===== src/rtl/fifo_tx_serializer.sv =====
// Pops words from a synchronous FIFO and sends each one as a start/LSB-first/stop
// serial frame, with every bit held for CLKS_PER_BIT clocks.
module fifo_tx_serializer #(
    parameter int WIDTH        = 8,
    parameter int CLKS_PER_BIT = 4
) (
    input  logic             clk_i,
    input  logic             rst_i,
    input  logic             enable_i,
    input  logic             empty_i,
    output logic             rd_en_o,
    input  logic [WIDTH-1:0] rdata_i,
    output logic             tx_o,
    output logic             busy_o,
    output logic             done_o
);

    localparam int CW = (CLKS_PER_BIT > 1) ? $clog2(CLKS_PER_BIT) : 1;
    localparam int BW = $clog2(WIDTH) + 1;
    localparam logic [CW-1:0] CLK_LAST = CW'(CLKS_PER_BIT - 1);
    localparam logic [BW-1:0] BIT_LAST = BW'(WIDTH - 1);

    typedef enum logic [2:0] {
        IDLE,
        REQ,
        LOAD,
        START,
        DATA,
        STOP
    } state_t;

    state_t           state, state_n;
    logic [WIDTH-1:0] shift, shift_n;
    logic [BW-1:0]    bit_cnt, bit_cnt_n;
    logic [CW-1:0]    clk_cnt, clk_cnt_n;
    logic             bit_end;
    logic             tx_n, rd_en_n, busy_n, done_n;

    always_ff @(posedge clk_i or posedge rst_i) begin
        if (rst_i) begin
            state   <= IDLE;
            shift   <= '0;
            bit_cnt <= '0;
            clk_cnt <= '0;
            tx_o    <= 1'b1;
            rd_en_o <= 1'b0;
            busy_o  <= 1'b0;
            done_o  <= 1'b0;
        end else begin
            state   <= state_n;
            shift   <= shift_n;
            bit_cnt <= bit_cnt_n;
            clk_cnt <= clk_cnt_n;
            tx_o    <= tx_n;
            rd_en_o <= rd_en_n;
            busy_o  <= busy_n;
            done_o  <= done_n;
        end
    end

    always_comb begin
        state_n   = state;
        shift_n   = shift;
        bit_cnt_n = bit_cnt;
        clk_cnt_n = clk_cnt;
        bit_end   = (clk_cnt == CLK_LAST);

        case (state)
            IDLE: begin
                if (enable_i && !empty_i) state_n = REQ;
            end
            REQ: begin
                state_n = LOAD;
            end
            LOAD: begin
                // FIFO read data became valid on the edge that saw the read strobe
                shift_n   = rdata_i;
                clk_cnt_n = '0;
                bit_cnt_n = '0;
                state_n   = START;
            end
            START: begin
                if (bit_end) begin
                    clk_cnt_n = '0;
                    state_n   = DATA;
                end else begin
                    clk_cnt_n = clk_cnt + CW'(1);
                end
            end
            DATA: begin
                if (bit_end) begin
                    clk_cnt_n = '0;
                    shift_n   = shift >> 1;
                    if (bit_cnt == BIT_LAST) begin
                        bit_cnt_n = '0;
                        state_n   = STOP;
                    end else begin
                        bit_cnt_n = bit_cnt + BW'(1);
                    end
                end else begin
                    clk_cnt_n = clk_cnt + CW'(1);
                end
            end
            STOP: begin
                if (bit_end) begin
                    clk_cnt_n = '0;
                    state_n   = IDLE;
                end else begin
                    clk_cnt_n = clk_cnt + CW'(1);
                end
            end
            default: begin
                state_n = IDLE;
            end
        endcase

        // Outputs are registered from the next state so they line up with the state register
        tx_n    = (state_n == START) ? 1'b0 :
                  (state_n == DATA)  ? shift_n[0] : 1'b1;
        rd_en_n = (state_n == REQ);
        busy_n  = (state_n != IDLE);
        done_n  = (state == STOP) && (state_n == IDLE);
    end

endmodule


===== config.mk =====
export PLATFORM = ihp-sg13g2
export DESIGN_NAME = fifo_tx_serializer
export DESIGN_NICKNAME = d
export VERILOG_FILES = /design/src/rtl/fifo_tx_serializer.sv
export SDC_FILE = /design/constraint.sdc
export NUM_CORES = 1
export LEC_CHECK = 0
export BUFFER_PORTS_ARGS = -buffer_cell sg13g2_buf_2
export CAP_MARGIN = 5
export CORE_MARGIN = 35
export CORE_UTILIZATION = 40
export DETAILED_ROUTE_END_ITERATION = 16
export GPL_TIMING_DRIVEN = 0
export HOLD_SLACK_MARGIN = 0.12
export SLEW_MARGIN = 20
export SYNTH_ARGS = -nofsm -noshare
export SYNTH_HDL_FRONTEND = slang
export SYNTH_SLANG_ARGS = --single-unit

===== constraint.sdc =====
create_clock -name clk_i -period 1 [get_ports clk_i]
set_input_delay 0.05 -clock clk_i [delete_from_list [all_inputs] [get_ports clk_i]]
set_output_delay 0.05 -clock clk_i [all_outputs]
set_load 0.1 [all_outputs]

===== ihp-sg13g2_excerpts/config.mk =====
# Some lines of ihp-sg13g2/config.mk
# A value set with ?= is a default, which the design's own settings replace.
export DONT_USE_CELLS += \
sg13g2_lgcp_1 \
sg13g2_sighold \
sg13g2_slgcp_1 \
sg13g2_dfrbp_2
export MIN_ROUTING_LAYER    ?= Metal2
export MAX_ROUTING_LAYER    ?= Metal5

===== ihp-sg13g2_excerpts/tech.lef =====
# Some lines of ihp-sg13g2/lef/sg13g2_tech.lef
LAYER Metal2
  TYPE ROUTING ;
  DIRECTION VERTICAL ;
  PITCH 0.48 ;
  WIDTH 0.20 ;
END Metal2
LAYER Metal3
  TYPE ROUTING ;
  DIRECTION HORIZONTAL ;
  PITCH 0.42 ;
  WIDTH 0.20 ;
END Metal3
LAYER Metal4
  TYPE ROUTING ;
  DIRECTION VERTICAL ;
  PITCH 0.48 ;
  WIDTH 0.20 ;
END Metal4
LAYER Metal5
  TYPE ROUTING ;
  DIRECTION HORIZONTAL ;
  PITCH 0.42 ;
  WIDTH 0.20 ;
END Metal5
# Some lines of ihp-sg13g2/lef/sg13g2_stdcell.lef
SITE CoreSite
  CLASS CORE ;
  SIZE 0.48 BY 3.78 ;
END CoreSite

===== ihp-sg13g2_excerpts/setRC.tcl =====
# Some lines of ihp-sg13g2/setRC.tcl
# kohm/um and pF/um, for estimates until the routed wires are extracted.
set_layer_rc -layer Metal2 -resistance 2.53519E-03 -capacitance 1.69121E-04
set_layer_rc -layer Metal3 -resistance 1.54329E-03 -capacitance 1.82832E-04
set_layer_rc -layer Metal4 -resistance 6.31424E-04 -capacitance 1.66454E-04
set_layer_rc -layer Metal5 -resistance 6.84051E-04 -capacitance 8.57431E-05
set_wire_rc -signal -resistance 2.07259E-03 -capacitance 1.73072E-04
set_wire_rc -clock -resistance 2.48603E-03 -capacitance 1.44812E-04

===== ihp-sg13g2_excerpts/cells.lib =====
/* Parts of the Liberty data used for synthesis and timing (excerpt, values as in the source).
   Cells: for some kinds of gate, the type with the most instances after synthesis (run 1). Some
   cells of the worst setup path after synthesis (run 1) are included. Delay tables are given for
   some arcs of that path. Other cells, attributes and tables are omitted. */
/* ihp-sg13g2/lib/sg13g2_stdcell_typ_1p20V_25C.lib */
library (sg13g2_stdcell_typ_1p20V_25C) {
  delay_model : table_lookup;
  capacitive_load_unit (1,pf);
  leakage_power_unit : "1pW";
  time_unit : "1ns";
  voltage_unit : "1V";
  nom_temperature : 25;
  nom_voltage : 1.2;
  operating_conditions (sg13g2_stdcell_typ_1p20V_25C) {
    process : 1;
    temperature : 25;
    voltage : 1.2;
  }
  lu_table_template (TIMING_DELAY_7x7ds1) {
    variable_1 : input_net_transition;
    variable_2 : total_output_net_capacitance;
  }
  cell (sg13g2_buf_16) {
    area : 45.36;
    pin (X) {
      direction : "output";
      function : "A";
      timing () {
        related_pin : "A";
        timing_sense : positive_unate;
        timing_type : combinational;
        cell_fall (TIMING_DELAY_7x7ds1) {
          index_1 ("0.0186, 0.0966, 0.174, 0.3294, 0.6408, 1.263, 2.5074");
          index_2 ("0.001, 0.3744, 0.624, 1.0368, 1.728, 2.88, 4.8");
          values ( \
            "0.0631229, 0.12956, 0.165312, 0.223308, 0.320019, 0.480939, 0.749005", \
            "0.100157, 0.167888, 0.203552, 0.261638, 0.358405, 0.519348, 0.78702", \
            "0.124746, 0.194519, 0.230303, 0.288416, 0.385101, 0.546034, 0.813954", \
            "0.160312, 0.234926, 0.270804, 0.328902, 0.425571, 0.586231, 0.854067", \
            "0.208986, 0.292811, 0.329244, 0.386726, 0.482565, 0.643289, 0.910704", \
            "0.26891, 0.367907, 0.406347, 0.464199, 0.560185, 0.719694, 0.985989", \
            "0.346639, 0.465055, 0.50836, 0.569306, 0.66554, 0.826143, 1.0922" \
          );
        }
      }
    }
    pin (A) {
      direction : "input";
      capacitance : 0.0170499;
    }
  }
  cell (sg13g2_dfrbpq_1) {
    area : 48.9888;
    cell_leakage_power : 510.516;
    pin (Q) {
      direction : "output";
      function : "IQ";
      timing () {
        related_pin : "CLK";
        timing_sense : non_unate;
        timing_type : rising_edge;
        cell_fall (TIMING_DELAY_7x7ds1) {
          index_1 ("0.0186, 0.0966, 0.174, 0.3294, 0.6408, 1.263, 2.5074");
          index_2 ("0.001, 0.0234, 0.039, 0.0648, 0.108, 0.18, 0.3");
          values ( \
            "0.154285, 0.209118, 0.243731, 0.300859, 0.396453, 0.555453, 0.820278", \
            "0.191894, 0.246853, 0.281603, 0.338701, 0.434144, 0.593605, 0.857955", \
            "0.217177, 0.272107, 0.306819, 0.363899, 0.459339, 0.618299, 0.883161", \
            "0.253708, 0.308658, 0.343414, 0.400468, 0.495945, 0.654813, 0.919667", \
            "0.304544, 0.359502, 0.394272, 0.451322, 0.546755, 0.705678, 0.97054", \
            "0.373717, 0.428682, 0.463415, 0.520528, 0.615938, 0.774976, 1.03977", \
            "0.460282, 0.51517, 0.549932, 0.607023, 0.702482, 0.861511, 1.12629" \
          );
        }
      }
    }
    pin (CLK) {
      direction : "input";
      capacitance : 0.00276968;
    }
    pin (D) {
      direction : "input";
      capacitance : 0.00141962;
    }
    pin (RESET_B) {
      direction : "input";
      capacitance : 0.00508666;
    }
    ff (IQ,IQN) {
      clear : "RESET_B'";
      clocked_on : "CLK";
      next_state : "D";
    }
  }
  cell (sg13g2_nand2_1) {
    area : 7.2576;
    cell_leakage_power : 81.2456;
    pin (Y) {
      direction : "output";
      function : "!(A*B)";
    }
    pin (A) {
      direction : "input";
      capacitance : 0.00288593;
    }
    pin (B) {
      direction : "input";
      capacitance : 0.00297812;
    }
  }
  cell (sg13g2_o21ai_1) {
    area : 9.072;
    cell_leakage_power : 126.64;
    pin (Y) {
      direction : "output";
      function : "!((A1+A2)*B1)";
    }
    pin (A1) {
      direction : "input";
      capacitance : 0.00337155;
    }
    pin (A2) {
      direction : "input";
      capacitance : 0.0033406;
    }
    pin (B1) {
      direction : "input";
      capacitance : 0.00320963;
    }
  }
}

; The excerpt's cells in the synthesized netlist (run 1)
[synth_cell_usage]
columns = cell_type, n, area_um2
row1 = dfrbpq_1, 21, 1028.8
row2 = nand2_1, 21, 152.4
row3 = o21ai_1, 10, 90.7
row4 = buf_16, 2, 90.7
row5 = types not in the excerpt (23), 55, 547.6
row6 = total, 109, 1910.2

; Worst setup path after synthesis (run 1), arc by arc
; No wires, ideal clock.
[synth_path_start]
kind = reg-to-reg
launch_clk_at_ns = 0.0000
[synth_path_arcs]
columns = cell_type, arc, edge_in_out, in_slew_ns, fanout, load_pF, cell_delay_ns
row1 = dfrbpq_1, CLK -> Q, rise -> fall, 0.0000, 1, 0.0168, 0.1839
row2 = buf_16, A -> X, fall -> fall, 0.0597, 10, 0.0314, 0.0881
row3 = nand2b_2, A_N -> Y, fall -> fall, 0.0232, 7, 0.0258, 0.1429
row4 = nor3_2, C -> Y, fall -> rise, 0.0893, 8, 0.0308, 0.2056
row5 = nand2_2, B -> Y, rise -> fall, 0.2285, 1, 0.0050, 0.0893
row6 = xor2_1, B -> X, fall -> fall, 0.0518, 1, 0.0055, 0.1065
row7 = nor2_2, B -> Y, fall -> rise, 0.0577, 1, 0.0014, 0.0427
[synth_capture]
arrival_time_ns = 0.8589
required_time_ns = 0.8804
setup_slack_ns = 0.0216

==> reports/metrics.yaml, run 1 <==
final_layout:
  fin_cells: 176
  layout.nets: 187
  fin_util_pct: 58.33
  diodes: 0
  nFillCells: 245
  multiInputGateArea_um2: 716.7
  design_area_mm2: 0.002573
  area_delta_synth_final_pct: 34.66
  drive_gt1_share_pct: 26.70
  seq_area_mm2: 0.001032
floorplanning:
  die_width_um: 139.1
  core_region_area_mm2: 0.004411
  initial_utilization_pct: 43.32
  taps: 0
  placementRows: 17
  fp.dieArea_mm2: 0.01935
  io-pin-count: 16
  die_y_um: 139.1
clock_tree:
  cts_tree: "done"
  ctsHtreeMaxLevel: 2
  cts.sinks: 21
  clk_pin_slew_ps: 60
  insertion_delay_ps: 200
  cts_root_buf: "buf_2"
  clk_path_buf_depth: 2
  cts-buffers-inserted: 5
critical_path:
  path_cells: "buf_8, nand2b_2, buf_2, nor4_2, a21oi_1, o21ai_1, nand2_1"
  path_class: "reg2reg"
  cp.arrival_ps: 1100
  crit_path_max_incr_delay_ps: 200
  start_kind: "register"
  critical_path_required_ps: 1080
  cpMaxStageDelayCell: "dfrbpq_2"
  cp-end-kind: "register"
  critPathMaxFanout: 6
sta:
  setup-tns-final_ps: -36.74
  hold_viol_final: 0
  fin_worst_skew_ps: 10.31
  finalSetupViolations: 2
  max_slew_margin_pct: 90.23
  slew_violations: 0
  tightest_slew_ps: 245.1
  fmax_mhz: 976.1
  finalCriticalPeriod_ps: 1024
  rsz0062_at_grt: "yes"
  min_period_over_period_pct: 102.4
  drv_fanout: 0
  worst_slack_ps: -24.49
routing:
  vias: 1001
  routed-wl-metal4_um: 217
  wl_metal3_mm: 1.706
  dr.pass1.iters: 4
  wl_per_cell_um: 23.05
  drt_iter0_drc: 51
  via_per_inst: 5.688
  ant_nets: 0
  route.detailed.drc: 0
  totalWireLength_mm: 4.057
  wl_metal2_mm: 2.133
synth:
  ys_types: 27
  yosysSeqAreaShare_pct: 53.86
  synthFlopType: "dfrbpq_1"
  yosys.area.top_type: "dfrbpq_1"
  ys_top_cells_by_count: "21 x dfrbpq_1, 21 x nand2_1, 10 x o21ai_1, 9 x a22oi_1, 9 x inv_1"
  netlist.area_leader.share_pct: 53.86
  syn_avg_cell_area_um2: 17.53
  netlist_instances: 109
  synth_nets: 121
  syn-cell-area_mm2: 0.001911
  yosys_warnings: 1
  synthTopCellsByArea: "dfrbpq_1 54%, nand2_1 8.0%, a22oi_1 5.1%"
  ys_ff_latch: 21
placement:
  portBuffers: 15
  placed_area_mm2: 0.002097
  gp_congestion: 0.4799
  hpwl_mm: 2.532
  dp.cells: 131
  dp_slack_ps: -410.4
pwr:
  power_leakage_uw: 0.1323
  irDropWorstVdd_mv: 5.651
  p_per_area_mw_per_mm2: 960.8
status:
  failed_checks: "setup timing"
  status: "finished with violations"
grt:
  antenna_found_initial: 0
  grt_use_total_pct: 2.675
  grt_max_degree: 9
  grt_overflow_total: 0
  grt_pass1_wl_mm: 5.803
  grt_pass1_vias: 912
flow_run:
  maxCapViolations: 0
min_path:
  min_path_type: "in2async"
report_power, final:
group / internal, uW / switching (uW)
Sequential: 1330 / 61.7
Clock: 109 / 185
Combinational: 388 / 395
Total: 1830 / 642
metal layers:
layer / track usage [%] / up-vias / share of wire [%]
Metal1: - / 520 / -
Metal2: 6.417 / 444 / 53
Metal3: 4.470 / 37 / 42
Metal4: 0 / 0 / 5.3
Metal5: 0 / - / 0
kinds of logic (layout without fill, tap and decap cells):
group | count (synthesis) | after routing | synth area share (%)
AOI/OAI and AO/OA | 25 | 25 | 13.28
and+or+nand+nor | 45 | 45 | 21.28
muxes | 1 | 1 | 0.9498
xor gates and xnor gates | 2 | 2 | 1.520
buffers and inverters | 15 | 82 | 9.118
DFF | 21 | 21 | 53.86
worst max-delay path: cells and delay by family, from the launching register on:
| family | cells | cell delay [ps] |
|---|---|---|
| DFF | 1 | 200 |
| AOI/OAI and AO/OA | 2 | 210 |
| buffers and inverters | 2 | 180 |
| and+or+nand+nor | 3 | 330 |
final cells by class:
type	instances	area share (%)
Buffer	2	1.834
Clock buffer	5	1.763
Clock inverter	3	0.6347
Inverter	10	2.186
Multi-Input combinational cell	73	27.86
Sequential cell	21	40.13
Timing Repair Buffer	62	25.60
stage by stage:
| stage | hold WS, ps | total power, uW |
|---|---|---|
| 2_1_floorplan | 145.6 | 1862 |
| 4_1_cts | 205.9 | 2383 |
| 5_1_grt | 292.1 | 2599 |
| 3_3_place_gp | 212.5 | 1966 |
| 3_5_place_dp | 217.4 | 2001 |
| 6_report | 283.8 | 2472 |
flip-flops by register name, indices dropped and copies added (netlist names):
signal	flops
bit_cnt	4
busy_o	1
clk_cnt	2
done_o	1
rd_en_o	1
shift	8
state	3
tx_o	1
final timing paths:
kind / from / to / slack (ps) / cells after the start
worst max-delay path: state[1]$_DFF_PP0_ / tx_o$_DFF_PP1_ / -20 / 7
worst min-delay path: rst_i / tx_o$_DFF_PP1_ / 280 / 3
worst max register to register: state[1]$_DFF_PP0_ / tx_o$_DFF_PP1_ / -20 / 7
worst min register to register: bit_cnt[3]$_DFFE_PP0P_ / bit_cnt[3]$_DFFE_PP0P_ / 290 / 2
max in group asynchronous: rst_i / busy_o$_DFF_PP0_ / 400 / 4
min in group clk_i: bit_cnt[3]$_DFFE_PP0P_ / bit_cnt[3]$_DFFE_PP0P_ / 290 / 2
placed cells by master (no fill, tap or decap), types with 2 or more instances in the layout:
master         instances
dfrbpq_2               2
nor2_2                 2
a21oi_1                4
nand2_1               19
nand2_2                4
a22oi_1                9
o21ai_1               10
dfrbpq_1              19
inv_1                 12
a221oi_1               2
buf_8                  7
buf_1                 27
nor2_1                 5
buf_2                 25
nor2b_2                2
nor3_1                 2
dlygate4sd3_1         10
nor4_1                 2
nand2b_1               2
repair_timing:
action | 4_1_cts | 5_1_grt
endpoints found under the hold margin | 10 | 2
hold buffers | 10 | 1
pin swaps | 7 | 7
setup buffers | 15 | 16
resized for setup | 19 | 6
setup endpoints to repair | 16 | 15
No activity file was read; power rests on OpenSTA's default activity.
==> run 2, diff against run 1 <==
- clock period: 1 -> 1.3 ns (I/O delays scaled with it)
==> run 2 against run 1 <==
The flow now finishes without violations. Maximum frequency shrank 15%. Sequential share of layout area grew 3.5 points. Die area is the same. Total power shrank 28%. Core utilization shrank 4.7 points. Non-clock buffer count shrank 23. Cell count shrank 13%. Via count shrank 14%. Clock power shrank 23%. Sequential power shrank 23%. Largest power group unchanged. Highest routed layer unchanged.
==> reports/metrics.yaml, run 2 (same netlist as run 1, synthesis figures left out) <==
status:
  status: "complete, no violations"
critical_path:
  start_kind: "register"
  critical_path_required_ps: 1370  # +290 ps
  worstReg2RegEnd: "shift[3]$_DFFE_PP0P_"
  path_class: "reg2reg"
  critPathMaxFanout: 8  # +2
  cp-end-kind: "register"
  r2r_cells: 9  # +2
  rrSetupSlack_ps: 90  # +120 ps
  reg2reg_from: "state[1]$_DFF_PP0_"
  cp.arrival_ps: 1280  # +180 ps
final_layout:
  diodes: 0  # unchanged
  area_delta_synth_final_pct: 23.74
  top_register: "shift"
  nFillCells: 260  # +6.1%
  most-common-layout-cells: "28 x buf_2, 21 x nand2_1, 19 x dfrbpq_1"
  largest_register_ffs: 8  # unchanged
  drive_gt1_share_pct: 27.45  # +0.75 points
  multiInputGateArea_um2: 707.6  # -1.3%
  fin_cells: 153  # -13%
  fin_util_pct: 53.60  # -4.7 points
  layout.nets: 164  # -12%
  seq_area_mm2: 0.001032  # unchanged
  final_common_cell: "buf_2"
  reg.largest.list: "shift x8, bit_cnt x4, state x3"
routing:
  ant_nets: 0  # unchanged
  wl_per_cell_um: 22.48  # -2.5%
  vias: 857  # -14%
  drt_iter0_drc: 14  # -73%
  dr.pass1.iters: 4  # unchanged
  totalWireLength_mm: 3.440  # -15%
  via_per_inst: 5.601  # -1.5%
  route.detailed.drc: 0  # unchanged
placement:
  portBuffers: 15  # unchanged
  hpwl_mm: 2.532  # unchanged
  dp.cells: 131  # unchanged
  gp_congestion: 0.4799  # unchanged
sta:
  finalSetupViolations: 0  # -2
  hold_viol_final: 0  # unchanged
  max_slew_margin_pct: 90.55  # +0.32 points
  holdWs_ps: 243.7  # -40.12 ps
  fin_worst_skew_ps: 9.736  # -0.5780 ps
  drv_fanout: 0  # unchanged
  tightest_slew_ps: 236.9  # -8.127 ps
  finalCriticalPeriod_ps: 1207  # +182.9 ps
  fmax_mhz: 828.2  # -15%
  rsz0062_at_grt: "no"
  min_period_over_period_pct: 92.88  # -9.6 points
  slew_violations: 0  # unchanged
grt:
  grt_pass1_vias: 871  # -4.5%
  grt_pass1_wl_mm: 5.306  # -8.6%
  grt_max_degree: 9  # unchanged
  grt_use_total_pct: 2.453  # -0.22 points
  antenna_found_initial: 0  # unchanged
  grt_overflow_total: 0  # unchanged
pwr:
  p_per_area_mw_per_mm2: 753.6  # -22%
  irDropWorstVdd_mv: 6.671  # +18%
  power_leakage_uw: 0.1418  # +7.2%
  finalPower_uw: 1782  # -28%
clock_tree:
  ctsHtreeMaxLevel: 2  # unchanged
  cts.sinks: 21  # unchanged
  clk_pin_slew_ps: 60  # about the same
  clk_path_buf_depth: 2  # unchanged
  cts_root_buf: "buf_2"
  cts_tree: "done"
  insertion_delay_ps: 200  # about the same
  cts-buffers-inserted: 5  # unchanged
floorplanning:
  core_region_area_mm2: 0.004411  # unchanged
  placementRows: 17  # unchanged
  die_width_um: 139.1  # unchanged
  taps: 0  # unchanged
  initial_utilization_pct: 43.32  # unchanged
  fp.dieArea_mm2: 0.01935  # unchanged
  io-pin-count: 16  # unchanged
  die_y_um: 139.1  # unchanged
min_path:
  min_path_type: "in2reg"
  min_to: "state[0]$_DFF_PP0_"
  min_from: "empty_i"
  holdPathStages: 5
flow_run:
  maxCapViolations: 0  # unchanged
run 2: changes by cell type in the layout (fill, tap and decap cells not counted):
cell	delta
buf_16	+2
buf_8	-7
buf_1	-21
buf_2	+3
and2_1	+1
and2_2	-1
nand2_2	-2
nand2_1	+2
run 2: layer usage:
layer / track usage (%) / routed length (um)
Metal5: 0 / 0
Metal4: 0 / 45
Metal3: 4.343 / 1571
Metal2: 5.578 / 1823
run 2: final cells by class:
type                            count  area share [%]
Timing Repair Buffer               36           16.42
Sequential cell                    21           43.67
Clock buffer                        5           1.919
Clock inverter                      3          0.6907
Multi-Input combinational cell     73           29.93
Inverter                           10           2.379
Buffer                              5           4.988
run 2: where the power goes:
group	total (uW)	internal (uW)	switching [uW]
Sequential	1070	1030	45.4
Combinational	485	227	258
Clock	225	83.9	141
run 2: critical path, stage by stage, from the launching register on:
cell      delay, ps
dfrbpq_2        210
buf_16           70
buf_2           110
nor2b_2         140
and2_1          100
buf_2            90
buf_2            90
buf_2           120
a22oi_1         100
nand2_1          50
run 2: how the worst max path moves through the flow:
stage / start / to / slack [ps]
6_report: state[1]$_DFF_PP0_ / shift[3]$_DFFE_PP0P_ / 90
5_1_grt: state[0]$_DFF_PP0_ / shift[3]$_DFFE_PP0P_ / 10
4_1_cts: state[1]$_DFF_PP0_ / shift[3]$_DFFE_PP0P_ / 7
3_5_place_dp: state[1]$_DFF_PP0_ / shift[3]$_DFFE_PP0P_ / -110
3_3_place_gp: state[1]$_DFF_PP0_ / shift[6]$_DFFE_PP0P_ / 160
2_1_floorplan: state[1]$_DFF_PP0_ / bit_cnt[1]$_DFFE_PP0P_ / 320
run 2: timing repair:
action | CTS | global route
hold buffers | 10 | 0
setup endpoints to repair | 11 | 9
gates resized for setup | 1 | 4
setup buffers | 4 | 0
pin swaps | 2 | 2
hold endpoints to repair | 10 | 0
run 2: per-stage QoR:
stage               setup WS [ps]  setup TNS [ps]  area [um2]
global placement            161.4               0        2047
floorplan                   321.6               0        1911
finish                      92.58               0        2364
CTS                         7.035               0        2357
detailed placement         -110.4          -646.2        2097
global route                14.83               0        2364
==> run 3, diff against run 2 <==
- CORE_MARGIN: 35 -> 25
==> run 3 against run 2 <==
Register-to-register slack barely moved. Combinational power rose by 3%. Wire length fell by 0.96%. Via count rose by 2.8%. Maximum frequency rose by 0.70%. Largest cell class unchanged. Flip-flop and latch count did not move. Core utilization rose by 0.86 points. Cell area rose by 1.6%. Cell count rose by 3.9%.
==> reports/metrics.yaml, run 3 (same netlist as run 1, synthesis figures left out) <==
critical_path:
  start_kind: "register"
  reg2reg_from: "state[0]$_DFF_PP0_"
  path_cells: "buf_2, inv_2, buf_1, and2_1, buf_2, buf_2, buf_2, a22oi_1, nand2_1"
  critical_path_required_ps: 1380  # about the same
  rrSetupSlack_ps: 100  # about the same
  crit_top_cell: "buf_2"
  cpMaxStageDelayCell: "dfrbpq_1"
  crit_path_max_incr_delay_ps: 190  # -20 ps
  cp.arrival_ps: 1280  # about the same
  path_depth: 9  # unchanged
  critPathMaxFanout: 8  # unchanged
  worstReg2RegEnd: "shift[6]$_DFFE_PP0P_"
  crit_family: "buffers and inverters"
  path_buf_inv: 6  # +1
  cp-end-kind: "register"
  r2r_cells: 9  # unchanged
  path_class: "reg2reg"
pwr:
  netSwitchingFraction_pct: 25.16  # +0.19 points
  p_per_area_mw_per_mm2: 746.3  # -0.96%
  power_leakage_uw: 0.1375  # -3.1%
  pwr-share-clk_pct: 12.5  # -0.2 points
  p_int_uw: 1342  # +0.38%
  p_switching_uw: 451.1  # +1.4%
  p_seq_share_pct: 59.7  # -0.4 points
  irDropWorstVdd_mv: 8.201  # +23%
  pwr-share-comb_pct: 27.8  # +0.6 points
  finalPower_uw: 1793  # +0.63%
final_layout:
  area_delta_synth_final_pct: 25.74
  drive_gt1_share_pct: 24.53  # -2.9 points
  top_register: "shift"
  layout.nets: 170  # +3.7%
  largest_register_ffs: 8  # unchanged
  reg.largest.list: "shift x8, bit_cnt x4, state x3"
  final_common_cell: "buf_2"
  diodes: 0  # unchanged
  most-common-layout-cells: "26 x buf_2, 21 x nand2_1, 20 x dfrbpq_1"
  nFillCells: 265  # +1.9%
  fin_util_pct: 54.46  # +0.86 points
sta:
  fmax_mhz: 834.0  # +0.70%
  tightest_slew_ps: 227.7  # -9.247 ps
  finalCriticalPeriod_ps: 1199  # -8.387 ps
  finalSetupViolations: 0  # unchanged
  hold_viol_final: 0  # unchanged
  min_period_over_period_pct: 92.23  # -0.65 points
  slew_violations: 0  # unchanged
  fin_worst_skew_ps: 3.971  # -5.765 ps
  rsz0062_at_grt: "no"
  holdWs_ps: 227.5  # -16.17 ps
  drv_fanout: 0  # unchanged
  max_slew_margin_pct: 90.92  # +0.37 points
min_path:
  min_from: "empty_i"
  min_path_type: "in2reg"
  holdPathStages: 5  # unchanged
  min_to: "state[0]$_DFF_PP0_"
floorplanning:
  die_y_um: 119.1  # -14%
  io-pin-count: 16  # unchanged
  die_width_um: 119.1  # -14%
  fp.dieArea_mm2: 0.01419  # -27%
  core_region_area_mm2: 0.004411  # unchanged
  initial_utilization_pct: 43.32  # unchanged
  placementRows: 17  # unchanged
  taps: 0  # unchanged
routing:
  route.detailed.drc: 0  # unchanged
  totalWireLength_mm: 3.407  # -0.96%
  ant_nets: 0  # unchanged
  drt_iter0_drc: 43  # +29
  vias: 881  # +2.8%
  wl_per_cell_um: 21.43  # -4.7%
  wl_metal3_mm: 1.427  # -9.2%
  via_per_inst: 5.541  # -1.1%
  dr.pass1.iters: 4  # unchanged
  routed-wl-metal4_um: 20  # -56%
  wl_metal2_mm: 1.960  # +7.5%
status:
  status: "complete, no violations"
clock_tree:
  clk_pin_slew_ps: 60  # about the same
  cts_root_buf: "buf_2"
  insertion_delay_ps: 200  # about the same
  cts.sinks: 21  # unchanged
  clk_path_buf_depth: 2  # unchanged
  ctsHtreeMaxLevel: 2  # unchanged
  cts_tree: "done"
  cts-buffers-inserted: 5  # unchanged
grt:
  grt_overflow_total: 0  # unchanged
  grt_use_total_pct: 3.484  # +1.0 points
  grt_max_degree: 9  # unchanged
  grt_pass1_wl_mm: 5.479  # +3.3%
  antenna_found_initial: 0  # unchanged
  grt_pass1_vias: 890  # +2.2%
flow_run:
  maxCapViolations: 0  # unchanged
placement:
  hpwl_mm: 2.371  # -6.4%
  portBuffers: 15  # unchanged
  gp_congestion: 0.5004  # +4.3%
==> run 3: cell types whose count changed in the layout (fill, tap and decap cells not counted), sizes merged <==
cell | before | now
buf | 36 | 42
==> run 3: worst reg2reg max path, stage by stage (launching register included) <==
cell and delay [ps]:
dfrbpq_1 190, buf_2 130, inv_2 50, buf_1 140, and2_1 100, buf_2 90, buf_2 90, buf_2 120
a22oi_1 110, nand2_1 80
==> run 3: worst max-delay path by stage <==
stage                                   from                     end  slack (ps)
after floorplan           state[1]$_DFF_PP0_  bit_cnt[1]$_DFFE_PP0P_         320
after global placement    state[1]$_DFF_PP0_    shift[5]$_DFFE_PP0P_         160
after detailed placement  state[1]$_DFF_PP0_    shift[3]$_DFFE_PP0P_         -90
after CTS                 state[1]$_DFF_PP0_    shift[6]$_DFFE_PP0P_          10
after global routing      state[0]$_DFF_PP0_    shift[6]$_DFFE_PP0P_           1
final                     state[0]$_DFF_PP0_    shift[6]$_DFFE_PP0P_         100
==> run 3: cell type report <==
type / count / area, um2 / area share [%]
Sequential cell: 21 / 1031 / 42.90
Inverter: 10 / 56.25 / 2.341
Buffer: 5 / 117.9 / 4.909
Multi-Input combinational cell: 73 / 707.6 / 29.46
Clock buffer: 5 / 45.36 / 1.888
Timing Repair Buffer: 42 / 428.2 / 17.82
Clock inverter: 3 / 16.33 / 0.6798
==> run 3: metal layers <==
metal | vias to the layer above | track usage, % | share of wire (%)
Metal1 | 482 | - | -
Metal2 | 391 | 9.172 | 58
Metal3 | 8 | 5.234 | 42
Metal4 | 0 | 0 | 0.59
Metal5 | - | 0 | 0
==> run 3: power by group through the flow <==
stage	clock (uW)	combinational (uW)	sequential, uW
6_report	225	498	1070
5_1_grt	260	556	1080
4_1_cts	232	485	1070
3_5_place_dp	0	453	1080
3_3_place_gp	0	431	1080
2_1_floorplan	0	350	1080
==> run 3: metrics by stage <==
step	area, um2	cells	setup slack [ps]	setup TNS (ps)
6_report	2402	159	101.0	0
5_1_grt	2402	159	1.344	0
4_1_cts	2353	153	13.67	0
3_5_place_dp	2097	131	-92.56	-666.7
3_3_place_gp	2047	124	161.8	0
2_1_floorplan	1911	109	321.6	0
==> run 3: timing repair <==
action / 4_1_cts / 5_1_grt
resized for setup: 1 / 3
gates cloned: 0 / 0
setup endpoints to repair: 11 / 9
setup buffers: 4 / 6
hold buffers: 10 / 0
pin swaps: 2 / 1
hold endpoints to repair: 10 / 0
